<file path="src/rtl/uart_host_ctrl.sv">
// rtl/uart_host_ctrl.sv - t16450 bus master: register init, TX FIFO drain to THR, optional RBR drain
//
// Purpose:
//   After reset, programs IER, divisor latch and LCR of a t16450, then moves
//   bytes from a local TX FIFO into THR whenever LSR.THRE reports space.
//   All UART accesses use 3-cycle writes (SETUP/STROBE/HOLD) and 4-cycle reads
//   (SETUP/STROBE1/STROBE2/HOLD). Bus outputs are registered so the strobes are
//   glitch-free and drop to inactive as soon as reset_n is asserted.
//
// Ports:
//   clk, reset_n          clock, asynchronous active-low reset
//   tx_data/tx_valid      byte stream into the TX FIFO
//   tx_ready              FIFO can accept a byte
//   fifo_count            FIFO occupancy
//   init_done             register programming finished (sticky until reset)
//   rx_data/rx_valid      received byte and one-cycle strobe (RX build only, else 0)
//   uart_cs_n/rd_n/wr_n   UART CPU-port strobes
//   uart_addr/wr_data     UART register address and write data
//   uart_rd_data          UART read data
//
// Configuration macro: UART_HOST_RX_EN
//   Defined: POLL also checks LSR.DR; RBR reads take priority over THR writes
//   and IDLE polls continuously. Undefined: rx_data/rx_valid are tied to 0.

module uart_host_ctrl #(
  parameter logic [15:0] DIVISOR    = 16'h0001,
  parameter logic [7:0]  LCR_VAL    = 8'h03,
  parameter int          FIFO_DEPTH = 16
) (
  input  logic                          clk,
  input  logic                          reset_n,
  input  logic [7:0]                    tx_data,
  input  logic                          tx_valid,
  output logic                          tx_ready,
  output logic [$clog2(FIFO_DEPTH):0]   fifo_count,
  output logic                          init_done,
  output logic [7:0]                    rx_data,
  output logic                          rx_valid,
  output logic                          uart_cs_n,
  output logic                          uart_rd_n,
  output logic                          uart_wr_n,
  output logic [2:0]                    uart_addr,
  output logic [7:0]                    uart_wr_data,
  input  logic [7:0]                    uart_rd_data
);

  localparam int AW = $clog2(FIFO_DEPTH);
  localparam int CW = AW + 1;

  typedef enum logic [2:0] {
    S_INIT,
    S_IDLE,
    S_POLL,
    S_TXWR,
    S_RXRD
  } state_t;

  state_t      state, state_n;
  logic [2:0]  step, step_n;
  logic [1:0]  phase, phase_n;
  logic        run, run_n;
  logic        init_done_n;
  logic        pop, rx_fire;
  logic [7:0]  rd_q;

  logic [7:0]  mem [FIFO_DEPTH];
  logic [AW-1:0] wr_ptr, rd_ptr;
  logic        push, fifo_empty, poll_req;

  logic        cs_d, rd_d, wr_d;
  logic [2:0]  addr_d;
  logic [7:0]  data_d;

  // ---------------- TX FIFO ----------------
  assign tx_ready   = (fifo_count != CW'(FIFO_DEPTH));
  assign push       = tx_valid && tx_ready;
  assign fifo_empty = (fifo_count == '0);

  always_ff @(posedge clk) begin
    if (push) mem[wr_ptr] <= tx_data;
  end

  always_ff @(posedge clk or negedge reset_n) begin
    if (!reset_n) begin
      wr_ptr     <= '0;
      rd_ptr     <= '0;
      fifo_count <= '0;
    end else begin
      if (push) wr_ptr <= wr_ptr + 1'b1;
      if (pop)  rd_ptr <= rd_ptr + 1'b1;
      case ({push, pop})
        2'b10:   fifo_count <= fifo_count + 1'b1;
        2'b01:   fifo_count <= fifo_count - 1'b1;
        default: fifo_count <= fifo_count;
      endcase
    end
  end

`ifdef UART_HOST_RX_EN
  assign poll_req = 1'b1;
`else
  assign poll_req = !fifo_empty;
`endif

  // ---------------- FSM state register ----------------
  // run holds the FSM in INIT/step 0/SETUP for the first edge after reset so
  // that the first SETUP cycle starts on that edge.
  always_ff @(posedge clk or negedge reset_n) begin
    if (!reset_n) begin
      state     <= S_INIT;
      step      <= '0;
      phase     <= '0;
      run       <= 1'b0;
      init_done <= 1'b0;
    end else begin
      state     <= state_n;
      step      <= step_n;
      phase     <= phase_n;
      run       <= run_n;
      init_done <= init_done_n;
    end
  end

  // LSR/RBR sample at the end of STROBE2 of any read.
  always_ff @(posedge clk or negedge reset_n) begin
    if (!reset_n) begin
      rd_q <= '0;
    end else if (run && (state == S_POLL || state == S_RXRD) && phase == 2'd2) begin
      rd_q <= uart_rd_data;
    end
  end

  // ---------------- FSM next state ----------------
  always_comb begin
    state_n     = state;
    step_n      = step;
    phase_n     = phase;
    run_n       = 1'b1;
    init_done_n = init_done;
    pop         = 1'b0;
    rx_fire     = 1'b0;
    if (run) begin
      case (state)
        S_INIT: begin
          if (phase == 2'd2) begin
            phase_n = '0;
            if (step == 3'd4) begin
              state_n     = S_IDLE;
              step_n      = '0;
              init_done_n = 1'b1;
            end else begin
              step_n = step + 3'd1;
            end
          end else begin
            phase_n = phase + 2'd1;
          end
        end
        S_IDLE: begin
          if (poll_req) begin
            state_n = S_POLL;
            phase_n = '0;
          end
        end
        S_POLL: begin
          if (phase == 2'd3) begin
            phase_n = '0;
`ifdef UART_HOST_RX_EN
            if (rd_q[0])                       state_n = S_RXRD;
            else if (rd_q[5] && !fifo_empty)   state_n = S_TXWR;
            else                               state_n = S_IDLE;
`else
            if (rd_q[5] && !fifo_empty)        state_n = S_TXWR;
            else                               state_n = S_IDLE;
`endif
          end else begin
            phase_n = phase + 2'd1;
          end
        end
        S_TXWR: begin
          if (phase == 2'd2) begin
            pop     = 1'b1;
            phase_n = '0;
            state_n = S_IDLE;
          end else begin
            phase_n = phase + 2'd1;
          end
        end
        S_RXRD: begin
          if (phase == 2'd3) begin
            rx_fire = 1'b1;
            phase_n = '0;
            state_n = S_IDLE;
          end else begin
            phase_n = phase + 2'd1;
          end
        end
        default: begin
          state_n = S_INIT;
          step_n  = '0;
          phase_n = '0;
        end
      endcase
    end
  end

  // ---------------- bus decode of the upcoming cycle ----------------
  always_comb begin
    cs_d   = 1'b1;
    rd_d   = 1'b1;
    wr_d   = 1'b1;
    addr_d = '0;
    data_d = '0;
    if (run_n) begin
      case (state_n)
        S_INIT: begin
          cs_d = 1'b0;
          wr_d = (phase_n != 2'd1);
          case (step_n)
            3'd0:    begin addr_d = 3'd1; data_d = 8'h00;          end
            3'd1:    begin addr_d = 3'd3; data_d = 8'h80;          end
            3'd2:    begin addr_d = 3'd0; data_d = DIVISOR[7:0];   end
            3'd3:    begin addr_d = 3'd1; data_d = DIVISOR[15:8];  end
            default: begin addr_d = 3'd3; data_d = LCR_VAL;        end
          endcase
        end
        S_POLL: begin
          cs_d   = 1'b0;
          addr_d = 3'd5;
          rd_d   = !(phase_n == 2'd1 || phase_n == 2'd2);
        end
        S_RXRD: begin
          cs_d   = 1'b0;
          addr_d = 3'd0;
          rd_d   = !(phase_n == 2'd1 || phase_n == 2'd2);
        end
        S_TXWR: begin
          cs_d   = 1'b0;
          addr_d = 3'd0;
          data_d = mem[rd_ptr];
          wr_d   = (phase_n != 2'd1);
        end
        default: begin
          cs_d = 1'b1;
        end
      endcase
    end
  end

  always_ff @(posedge clk or negedge reset_n) begin
    if (!reset_n) begin
      uart_cs_n    <= 1'b1;
      uart_rd_n    <= 1'b1;
      uart_wr_n    <= 1'b1;
      uart_addr    <= '0;
      uart_wr_data <= '0;
    end else begin
      uart_cs_n    <= cs_d;
      uart_rd_n    <= rd_d;
      uart_wr_n    <= wr_d;
      uart_addr    <= addr_d;
      uart_wr_data <= data_d;
    end
  end

  // ---------------- RX presentation ----------------
`ifdef UART_HOST_RX_EN
  always_ff @(posedge clk or negedge reset_n) begin
    if (!reset_n) begin
      rx_data  <= '0;
      rx_valid <= 1'b0;
    end else begin
      rx_valid <= rx_fire;
      if (rx_fire) rx_data <= rd_q;
    end
  end
`else
  assign rx_data  = '0;
  assign rx_valid = 1'b0;
  logic unused_rx;
  assign unused_rx = ^{rd_q, rx_fire};
`endif

endmodule

</file>
<file path="config.mk">
export PLATFORM = ihp-sg13g2
export DESIGN_NAME = uart_host_ctrl
export DESIGN_NICKNAME = d
export VERILOG_FILES = /design/src/rtl/uart_host_ctrl.sv
export SDC_FILE = /design/constraint.sdc
export NUM_CORES = 1
export LEC_CHECK = 0
export BUFFER_PORTS_ARGS = -buffer_cell sg13g2_buf_2
export CORE_ASPECT_RATIO = 1.2
export CORE_MARGIN = 20
export CORE_UTILIZATION = 39
export DETAILED_ROUTE_END_ITERATION = 10
export SETUP_SLACK_MARGIN = 0.4
export SLEW_MARGIN = 20
export SYNTH_ARGS = -nofsm -noshare
export SYNTH_HDL_FRONTEND = slang
export SYNTH_SLANG_ARGS = --single-unit
</file>
<file path="constraint.sdc">
create_clock -name clk -period 1.6 [get_ports clk]
set_clock_uncertainty 0.05 [all_clocks]
set_input_delay 0.08 -clock clk [delete_from_list [all_inputs] [get_ports clk]]
set_output_delay 0.08 -clock clk [all_outputs]
set_load 0.05 [all_outputs]
</file>
; Yosys cells after proc, flatten, opt, wreduce, memory -nomap -nowiden
; Memory sizes are Yosys's and may differ from the RTL's.
; Cells that the tools add are included.
[op_classes]
addsub = 6
mul = 0
div = 0
order_cmp = 0
eq_ne = 19
shift = 0
n_mux = 31
n_bitwise = 0
n_reduce_logical = 21
[op_table]
columns = cell, count
row1 = $mux 3, 10
row2 = $pmux 8 s3, 1
row3 = $eq 3x2->1 const B, 6
row4 = $pmux 8 s2, 1
row5 = $pmux 3 s5, 1
row6 = $pmux 3 s2, 2
row7 = $mux 2, 5
row8 = $pmux 5 s2, 1
row9 = $reduce_or 2->1, 5
row10 = $eq 3x3->1 const B, 3
row11 = $logic_not 3->1, 3
row12 = $add 4x1->4 const B, 2
row13 = $eq 2x2->1 const B, 4
row14 = $mux 1, 8
row15 = $reduce_or 4->1, 2
row16 = $eq 3x1->1 const B, 2
row17 = $pmux 2 s3, 1
row18 = $add 5x1->5 const B, 1
row19 = $logic_not 5->1, 1
row20 = $ne 5x5->1 const B, 1
row21 = $sub 5x1->5 const B, 1
row22 = $eq 2x1->1 const B, 2
row23 = $logic_and 1x1->1, 4
row24 = $pmux 2 s2, 1
row25 = 7 further kinds, 9
[word_totals]
register_bits = 43
latchBits = 0
mem_bits_rw = 128
romBits = 0
memories = 1
[mem_list]
columns = memory, words, width, read_ports, rd_clocked_by_memory_dff, write_ports, line_no
row1 = mem, 16, 8, 1, 0, 1, 66  ; logic [7:0] mem [FIFO_DEPTH];

; Logic depth before layout (Yosys ltp)
; Gate-level depths: netlist of the first run.
[logic_depth]
ltp_word = 10
ltp_mapped = 8

; Least setup slack after synthesis of the first run
; OpenSTA, ideal clock, no wires.
[synth_timing]
path_type = register to register
startpoint = reg fifo_count[0]
endpoint = reg fifo_count[4]
t_arrival_ns = 1.343
setup_slack_ns = 0.080
stages_incl_launch_ff = 8
path_buffers = 1
synth_period_minus_slack_ns = 1.520
cell_sequence = dfrbpq_1 buf_16 or4_2 o21ai_1 nor3_1 and2_1 a22oi_1 xnor2_1
[synth_via]
elab_chain_len = 4
elab_cells_between_ends = 8
[synth_lines]
columns = item, line_no
row1 = from (decl), 35  ; output logic [$clog2(FIFO_DEPTH):0] fifo_count,
row2 = from (signal assigned), 92  ; 2'b10: fifo_count <= fifo_count + 1'b1;
row3 = from (signal assigned), 93  ; 2'b01: fifo_count <= fifo_count - 1'b1;
row4 = from (signal assigned), 94  ; default: fifo_count <= fifo_count;
row5 = branches (longest 4 deep; another with $sub 5x1->5), n/a
; Several ways; the timed one is not identified.
; A chain may end at the register's enable or synchronous reset.

; Worst setup path in the final report of the first run
[layout_timing]
startpoint = reg fifo_count[1]
endpoint = reg uart_wr_n
[layout_via]
elab_chain_len = 10
elab_cells_between_ends = 16
[layout_lines]
columns = item, line_no
row1 = $logic_not 5->1 (*), 77  ; assign fifo_empty = (fifo_count == '0);
row2 = $logic_not 1->1, 172  ; if (rd_q[5] && !fifo_empty) state_n = S_TXWR;
row3 = $logic_and 1x1->1, 172
row4 = $mux 2, 172
row5 = $mux 3, 165  ; if (phase == 2'd3) begin
row6 = $pmux 3 s5, 143  ; case (state)
row7 = $mux 3, 142  ; if (run) begin
row8 = $eq 3x2->1 or $logic_not 3->1 (tied branches), 214  ; case (state_n)
row9 = $reduce_or 2->1 (no line), n/a
row10 = $mux 1 (*), n/a
row11 = to (signal assigned), 259  ; uart_wr_n <= wr_d;
row12 = to (decl), 41  ; output logic uart_wr_n,
; Every way passes the cells marked *; elsewhere a longest branch is shown, timed or not.

==> results of run 1 <==
## what timing repair did
item	4_1_cts	5_1_grt
setup endpoints to repair	151	144
hold buffers	10	0
setup buffers	38	17
gates resized for setup	89	15
pin swaps	32	15
hold endpoints to repair	25	0
## state kept, by name (all words and copies together), names as in the netlist, 2 cells and up
name and count:
fifo_count 5, mem 128, phase 2, rd_ptr 4
state 3, step 3, uart_addr 3, uart_wr_data 8
wr_ptr 4
## logic make-up after synthesis
kind of cell    count (synthesis)
flops                         166
buf+inv                        81
compound gates                 39
xor+xnor                       17
mux                           166
simple gates                  111
other cells                     2
## per-layer routing
metal / wire length (µm) / part of all wire, % / global-route usage, %
Metal5: 0 / 0 / 0
Metal3: 10800 / 42 / 9.73
Metal4: 601 / 2.3 / 0.0410
Metal2: 14400 / 56 / 17.0
## worst max-delay path by stage
stage                       endpoint  cells past startpoint  slack (ps)
after floorplan           mem[12][7]                      7         170
after global placement    mem[12][6]                      6          60
after detailed placement  mem[12][2]                      6           8
after CTS                  mem[6][3]                      9         220
after global routing       mem[6][0]                      9          80
final                      uart_wr_n                     10         180
## worst reg2reg max path, stage delays in order, from the launching register on
cell and delay (ps):
dfrbpq_2 200, nor4_2 200, buf_2 140, a22oi_1 90
a22oi_1 90, buf_2 130, buf_1 90, a21oi_2 50
buf_1 90, o21ai_1 110, nor3_2 50
## cell usage after synthesis (2+ instances only)
master,count,share of area (%)
nand2_2,2,0.15
buf_1,38,1.9
buf_8,6,0.99
nand3_1,10,0.63
mux2_1,129,16
buf_2,13,0.82
and2_1,5,0.32
nand3b_1,4,0.35
buf_4,9,0.91
nor2_1,18,0.91
o21ai_1,14,0.89
or2_1,3,0.19
nand2b_1,6,0.38
a21o_1,3,0.27
nand4_1,2,0.15
nor3_2,2,0.23
dfrbpq_1,166,57
xor2_1,4,0.40
and3_1,2,0.18
and4_1,2,0.20
a21oi_1,11,0.70
nor4_1,2,0.15
nor2b_1,17,1.1
nor3_1,6,0.38
a22oi_1,9,0.68
nand2_1,25,1.3
inv_1,14,0.53
xnor2_1,13,1.3
mux4_1,37,9.8
## final cells by class
type | instances | area, µm² | share of cell area [%]
inverters | 14 | 81.6 | 0.446
tie cells | 138 | 1000 | 5.47
clock buffers | 50 | 1510 | 8.25
repair buffers | 165 | 1970 | 10.7
flip-flops and latches | 166 | 8150 | 44.5
clock inverters | 6 | 32.7 | 0.178
multi-input cells | 333 | 5580 | 30.5
## report_power, final
group / internal, mW / switching, mW
Sequential: 8.16 / 0.701
Combinational: 2.29 / 1.63
Clock: 2.98 / 1.36
Total: 13.4 / 3.69
## per-stage QoR
| stage | total power, mW | setup slack (ps) | hold WS (ps) | area (µm²) |
|---|---|---|---|---|
| 2_1_floorplan | 11.5 | 170 | 127 | 15500 |
| 3_3_place_gp | 12.0 | 64.8 | 223 | 15500 |
| 3_5_place_dp | 12.2 | 7.56 | 224 | 15500 |
| 4_1_cts | 17.0 | 224 | -62.7 | 18100 |
| 5_1_grt | 17.8 | 81.0 | 17.2 | 18300 |
| 6_report | 17.1 | 182 | 37.1 | 18300 |
==> run summary, run 1 <==
Final hold viol count: 0
Hold endpoint: wr_ptr[1]
#FFs+latches synth: 166
Max Cap Viol: 0
P_leak: 1230 nW
Max-fanout violation count: 1
Initial antenna violation count: 0
Share of layout cells above drive strength 1: 22.5%
Worst r2r src: fifo_count[1]
CP Buf/Inv Count: 4
Min cycle time layout: 1420 ps
Ports: 49
Cells after Synth: 582
H-tree depth: 5
CP top delay family: buffers and inverters
Element type at the critical path start: flop
Layout area overhead: 27.8%
GP Congestion: 0.477
Worst-path fanout max: 5
Fill cell count: 1,854
Post-synthesis compound-gate area fraction: 2.73%
Die area: 0.0538 mm²
Via count: 5,181
Most frequent cells in the layout: dfrbpq_1, mux2_1, tiehi
First-pass GRT wire length: 39.5 mm
Num CTS Buffers: 49
Pwr dens: 935 mW/mm²
CTS clk-pin slew, worst paths: 30 ps
Worst vdd ir: 25.0 mV
N_taps: 0
Finished Layout Cells: 872
Syn_area_per_cell: 24.6 µm²
CP max stage delay: 200 ps
R2R cell count: 10
Root buf cell: buf_8
Final nets: 886
Fmax achieved: 705 MHz
Max-slew violations: 0
Antenna violation net count after detailed routing: 0
TritonCTS clock tree: done
Unrepaired setup endpoints after global routing: true
Post-synthesis simple-gate area fraction: 7.11%
Final core occ: 51.4%
Crit path DAT: 1620 ps
Core Area: 0.0357 mm²
Row count: 54
Crit-path cells: nor4_2 > buf_2 > a22oi_1 > a22oi_1 > buf_2 > buf_1 > a21oi_2 > buf_1 > o21ai_1 > nor3_2
Critical path type: reg2reg
Yosys warnings: 1
Initial DRT Pass Iterations: 4
Worst Path Required: 1800 ps
Run status: finished with violations
Hold path start: tx_valid
Worst-margin pin slew: 266 ps
Fin crit share: 88.6%
Worst-Skew Late Latency: 380 ps
Sequential element share of the synthesized area: 56.7%
DRT iter0 DRCs: 250
Largest family of logic cells by synthesized area: multiplexers
Post-Synthesis Cell Area: 0.0143 mm²
Sum of negative setup slack: 0 ps
Effective utilization at floorplan: 40.2%
Crit path launch: fifo_count[1]
Max Root-Sink Buffers: 3
HPWL reported at the end of detailed placement: 18.4 mm
Reg-to-reg slack, setup: 180 ps
DP Cell Count: 751
Wire length per cell: 29.6 µm
Synth Flop Type: dfrbpq_1
Worst Hold Class: in2reg
# port buffers: 32
Final wirelength: 25.8 mm
Worst hold stages: 6
DRC violations left: 0
Final setup vio count: 0
Failing checks: max-fanout violations
Yosys cell types: 39
Largest net degree at the start of global routing: 17
Crit end category: flop
Commonest non-fill, non-tap cell in the layout: dfrbpq_1
Vias in the first global route: 5,536
Vias/cell: 5.94
CP max-delay cell: dfrbpq_2
XOR/XNOR share of the synthesized area: 1.72%
Grt total ovfl: 0
Mux cell area share after synthesis: 26.1%
Antenna cells: 0
CTS Sinks: 166
GRT Total Usage: 6.50%
Die Ht: 250 µm
R2r endpoint: uart_wr_n
Slew margin rel.: 89.4%
Die X: 215 µm
Note: power is estimated with default switching activity, not from simulation.
==> run 2: changes to the inputs <==
--- a/config.mk
+++ b/config.mk
@@ -5,11 +5,11 @@
 export SDC_FILE = /design/constraint.sdc
 export NUM_CORES = 1
 export LEC_CHECK = 0
-export BUFFER_PORTS_ARGS = -buffer_cell sg13g2_buf_2
+export ABC_AREA = 1
 export CORE_ASPECT_RATIO = 1.2
-export CORE_MARGIN = 20
 export CORE_UTILIZATION = 39
 export DETAILED_ROUTE_END_ITERATION = 10
+export DONT_BUFFER_PORTS = 1
 export SETUP_SLACK_MARGIN = 0.4
 export SLEW_MARGIN = 20
 export SYNTH_ARGS = -nofsm -noshare
==> run 2 against run 1 <==
Compared with the run above: the run still ends with max-fanout violations unresolved; final area increased by 3.2%; core utilization rose by 1.9 points; via count increased by 29%; sequential share of layout area fell by 1.4 points; first-iteration DRC count increased by 44%; sequential cell count stayed put; critical path type unchanged; largest power group unchanged; highest routed layer unchanged.
==> run summary, run 2 <==
Final nets: 1,208
Vias in the first global route: 6,584
CP max stage delay: 200 ps
Most numerous cell in the Yosys netlist: nand2_1
Most used cell, CP: nand2_1
Syn_area_per_cell: 16.0 µm²
Largest Register: mem
Worst hold stages: 2
N_taps: 0
Worst Path Required: 1800 ps
Worst-Skew Late Latency: 370 ps
Element type at the critical path start: flop
Final wirelength: 27.5 mm
First-pass GRT wire length: 42.1 mm
Commonest non-fill, non-tap cell in the layout: dfrbpq_1
Dominant cells by area after synthesis: dfrbpq_1, nand2_1, o21ai_1, nand3_1, nand2b_1
HPWL reported at the end of detailed placement: 19.2 mm
Crit end category: flop
Die X: 209 µm
Num CTS Buffers: 49
Worst Hold Class: in2reg
Grt total ovfl: 0
Failing checks: max-fanout violations
Largest registers: mem: 128 flops, uart_wr_data: 8 flops, fifo_count: 5 flops
Fill cell count: 1,945
Crit-path cells: nor2_1 > nand2_1 > nand3b_1 > nand2_1 > nand2_1 > a21oi_2 > nand2_2 > nor2_2 > nand3b_1 > nand2_1
Yosys top cell by area: dfrbpq_1
Most frequent cells in the layout: dfrbpq_1, o21ai_1, nand2_1
Worst vdd ir: 14.9 mV
Post-synthesis compound-gate area fraction: 14.4%
Synth Flop Type: dfrbpq_1
Metal2 wire length: 15.2 mm
DR WL Metal4: 756 µm
Share of layout cells above drive strength 1: 20.9%
CTS Sinks: 166
# port buffers: 0
Worst r2r src: state[2]
Sum of negative setup slack: 0 ps
DRC violations left: 0
DRT iter0 DRCs: 360
Initial DRT Pass Iterations: 4
#FFs+latches synth: 166
Synth top cells by count: nand2_1, dfrbpq_1, o21ai_1
Fmax achieved: 767 MHz
R2R cell count: 10
Root buf cell: buf_8
Tot Pwr: 17.5 mW
GP Congestion: 0.483
Worst-path fanout max: 4
Ports: 49
Hold endpoint: rd_q[5]
Wire length per cell: 23.0 µm
Max Cap Viol: 0
Pwr dens: 925 mW/mm²
Yosys warnings: 1
Yosys cell types: 32
Post-synthesis simple-gate area fraction: 22.1%
Mux cell area share after synthesis: 0.128%
Die Ht: 244 µm
Reg-to-reg slack, setup: 300 ps
Run status: finished with violations
Via count: 6,697
Worst-margin pin slew: 340 ps
Min cycle time layout: 1300 ps
Max-slew violations: 0
XOR/XNOR share of the synthesized area: 0.818%
CTS clk-pin slew, worst paths: 30 ps
Max Root-Sink Buffers: 3
Antenna cells: 0
CP max-delay cell: dfrbpq_2
Cells after Synth: 889
Effective utilization at floorplan: 40.0%
Slew margin rel.: 86.4%
Initial antenna violation count: 0
Final setup vio count: 0
Fin crit share: 81.5%
GRT Total Usage: 7.11%
Largest family of logic cells by synthesized area: simple AND/OR/NAND/NOR gates
Critical path type: reg2reg
Hold path start: uart_rd_data[5]
R2r endpoint: uart_wr_data[0]
Max FFs per register: 128
Sequential element share of the synthesized area: 57.3%
P_leak: 1170 nW
Largest net degree at the start of global routing: 39
Layout area overhead: 33.2%
Metal3 Wirelength: 11.5 mm
TritonCTS clock tree: done
Vias/cell: 5.60
Share of the synthesized area in the top cell type: 57.3%
Die area: 0.0510 mm²
Max-fanout violation count: 1
Antenna violation net count after detailed routing: 0
Row count: 54
Crit path DAT: 1510 ps
Core Area: 0.0355 mm²
H-tree depth: 5
Final hold viol count: 0
Top routing layer in use: Metal4
Unrepaired setup endpoints after global routing: true
Post-Synthesis Cell Area: 0.0142 mm²
## run 2: final cells by class
type	count	area, µm²	share of cell area (%)
tie cells	138	1000	5.30
clock inverters	6	32.7	0.173
clock buffers	51	1520	8.03
repair buffers	170	2210	11.7
flip-flops and latches	166	8150	43.1
multi-input cells	612	5690	30.1
inverters	52	312	1.65
## run 2: metrics by stage
step	hold slack [ps]	setup WS, ps	instance area (µm²)	util (%)	std cells
2_1_floorplan	127	-96.8	15600	-	1025
4_1_cts	139	316	18100	51.0	1161
3_3_place_gp	146	151	15700	44.3	1064
3_5_place_dp	146	147	15700	44.3	1064
5_1_grt	139	195	18900	53.3	1195
6_report	163	296	18900	53.3	1195
## run 2: logic make-up after synthesis
| family | count (synthesis) |
|---|---|
| simple gates | 386 |
| compound gates | 217 |
| flops | 166 |
| buf+inv | 109 |
| xor+xnor | 8 |
| other cells | 2 |
| mux | 1 |
## run 2: how the worst max path moves through the flow
stage | cells past startpoint | to | from
finish | 10 | uart_wr_data[0] | state[2]
global route | 10 | uart_wr_data[0] | state[2]
CTS | 12 | fifo_count[4] | fifo_count[0]
detailed placement | 9 | uart_wr_data[6] | phase[1]
global placement | 9 | uart_wr_data[6] | rd_ptr[0]
floorplan | 12 | fifo_count[4] | fifo_count[0]
## run 2: routing by layer
metal   vias up  GRT usage [%]
Metal4        0              0
Metal1     3554              -
Metal5        -              0
Metal2     3013           18.4
Metal3      130           10.9
## run 2: worst max-delay path, delay by kind of cell, from the launching register on
family	cells	cell delay [ps]
simple gates	9	830
compound gates	1	110
flops	1	200
## run 2: report_power, final
part / internal [mW] / total [mW] / switching (mW)
registers: 8.09 / 8.86 / 0.778
clock network: 2.99 / 4.35 / 1.36
logic: 1.93 / 4.27 / 2.34
total: 13.0 / 17.5 / 4.48
## run 2: timing repair
item,CTS,global route
endpoints found under the hold margin,91,0
setup buffers,29,28
pin swaps,29,21
hold buffers,11,0
setup endpoints to repair,140,139
resized for setup,103,90
==> run 3: changes to the inputs <==
==> constraint.sdc (replaced) <==
create_clock -name clk -period 1.36 [get_ports clk]
set_clock_uncertainty 0.05 [all_clocks]
set_input_delay 0.068 -clock clk [delete_from_list [all_inputs] [get_ports clk]]
set_output_delay 0.068 -clock clk [all_outputs]
set_load 0.05 [all_outputs]
==> run 3 against run 2 <==
Compared with the run above: the flow finishes with violations (negative hold slack, max-fanout violations); global-route usage is 0.47 points higher; sequential share of layout area is 1.8 points lower; final area is 4.4% higher; sequential cell count stayed put; worst setup slack worse by 270 ps; cell count is 3.2% higher; worst hold slack worse by 220 ps; die area stayed put; register-to-register slack worse by 270 ps; critical path type unchanged; largest power group unchanged; highest routed layer unchanged.
==> run summary, run 3 (synthesis gave the netlist of run 2 again) <==
Run status: finished with violations
Failing checks: negative hold slack, max-fanout violations
Placed Area: 0.0162 mm²
P_leak: 1140 nW
Fmax achieved: 748 MHz
Die area: 0.0510 mm²
CTS clk-pin slew, worst paths: 20 ps
Worst Path Required: 1560 ps
Worst-path fanout max: 4
Share of layout cells above drive strength 1: 26.4%
Final hold viol count: 2
H-tree depth: 5
Crit end category: flop
Antenna cells: 0
Via count: 6,842
Die X: 209 µm
Ports: 49
Vias in the first global route: 6,782
CP max-delay cell: dfrbpq_2
Critical path type: reg2reg
Root buf cell: buf_8
Crit-path cells: nor2_2 > buf_2 > nand3_1 > buf_1 > nor2b_2 > nor2b_2 > nand2_2 > a21oi_2 > buf_2 > nand2_2 > nor2_2 > nand3b_1 > nand2_1
Final core occ: 55.7%
Area of the multi-input gates: 0.00579 mm²
Fin crit share: 98.3%
Max-slew violations: 0
Largest Register: mem
Wire length per cell: 23.6 µm
Initial DRT Pass Iterations: 5
Final wirelength: 29.1 mm
DRC violations left: 0
Fill cell count: 1,860
HPWL reported at the end of detailed placement: 20.0 mm
Unrepaired setup endpoints after global routing: true
CP max stage delay: 180 ps
Final setup vio count: 0
Storage cell area: 0.00815 mm²
Slew margin rel.: 87.0%
Vias/cell: 5.55
# port buffers: 0
Final nets: 1,247
Grt total ovfl: 0
Worst vdd ir: 30.4 mV
Post-route cell area: 0.0197 mm²
Pwr dens: 1060 mW/mm²
Most frequent cells in the layout: dfrbpq_1, o21ai_1, tiehi
GP Congestion: 0.485
Element type at the critical path start: flop
First-pass GRT wire length: 44.8 mm
Commonest non-fill, non-tap cell in the layout: dfrbpq_1
CTS Sinks: 166
DRT iter0 DRCs: 396
Max-fanout violation count: 2
Num CTS Buffers: 49
Worst Hold Class: in2reg
Initial antenna violation count: 0
Row count: 54
Worst-Skew Late Latency: 380 ps
Crit path DAT: 1540 ps
Effective utilization at floorplan: 40.0%
Fin Hold WS: -60.0 ps
Max Root-Sink Buffers: 3
TritonCTS clock tree: done
Layout area overhead: 39.1%
Die Ht: 244 µm
Core Area: 0.0355 mm²
Largest registers: mem: 128 flops, uart_wr_data: 8 flops, fifo_count: 5 flops
GRT Total Usage: 7.58%
Min cycle time layout: 1340 ps
Largest net degree at the start of global routing: 39
Max Cap Viol: 0
Antenna violation net count after detailed routing: 0
N_taps: 0
Max FFs per register: 128
Worst-margin pin slew: 325 ps
run 3: cell count changes in the layout (fill, tap and decap cells not counted), moves of 4 or more:
| cell | change |
|---|---|
| buf_8 | +9 |
| nor2_2 | +5 |
| inv_1 | -5 |
| nand2_2 | +26 |
| inv_2 | +4 |
| nor2_1 | -5 |
| buf_2 | +24 |
| nand2_1 | -26 |
| buf_16 | +7 |
run 3: area by class of cell:
type	instances	share of cell area (%)
Tie cell	138	5.07
Clock inverter	6	0.165
Clock buffer	50	7.65
Timing Repair Buffer	209	14.9
Multi-Input combinational cell	612	29.3
Sequential cell	166	41.3
Inverter	52	1.64
run 3: worst max-delay path: cells and delay by family, from the launching register on:
| kind | cells | cell delay (ps) |
|---|---|---|
| buf+inv | 3 | 280 |
| compound gates | 1 | 80 |
| simple gates | 9 | 620 |
| flops | 1 | 180 |
run 3: per-layer routing:
metal,track usage (%),vias to the layer above,share of wire [%],wire length (µm)
Metal5,0,-,0,0
Metal4,0,0,4.6,1330
Metal3,11.2,203,40,11700
Metal2,20.3,3009,55,16100
Metal1,-,3630,-,-
run 3: stage by stage:
step                      setup TNS (ps)  setup WS, ps  instances  hold WS (ps)  power (mW)
after floorplan                   -12680          -337       1025           115        13.5
after global placement                 0          42.4       1089           139        14.7
after detailed placement               0          26.3       1089           136        14.8
after CTS                              0          99.4       1207          -260        20.5
after global routing                -261         -53.9       1233         -58.4        21.9
final                                  0          23.2       1233         -60.0        20.9
run 3: what timing repair did:
action,CTS,global route
resized for setup,114,99
endpoints found under the hold margin,117,41
pin swaps,24,24
hold buffers,10,2
setup endpoints to repair,162,166
setup buffers,52,24
run 3: worst paths after layout:
| path | startpoint | to | slack [ps] | cells past startpoint |
|---|---|---|---|---|
| min in group asynchronous | reset_n | fifo_count[3] | 300 | 2 |
| min | tx_valid | wr_ptr[0] | -60 | 4 |
| min reg2reg | mem[9][2] | mem[9][2] | 230 | 2 |
| max | fifo_count[1] | uart_wr_data[0] | 20 | 13 |
| max in group asynchronous | reset_n | uart_addr[1] | 920 | 2 |
| max reg2reg | fifo_count[1] | uart_wr_data[0] | 20 | 13 |
run 3: report_power, final:
| group | internal [mW] | switching [mW] |
|---|---|---|
| Clock | 3.51 | 1.64 |
| Combinational | 2.46 | 2.84 |
| Sequential | 9.51 | 0.974 |
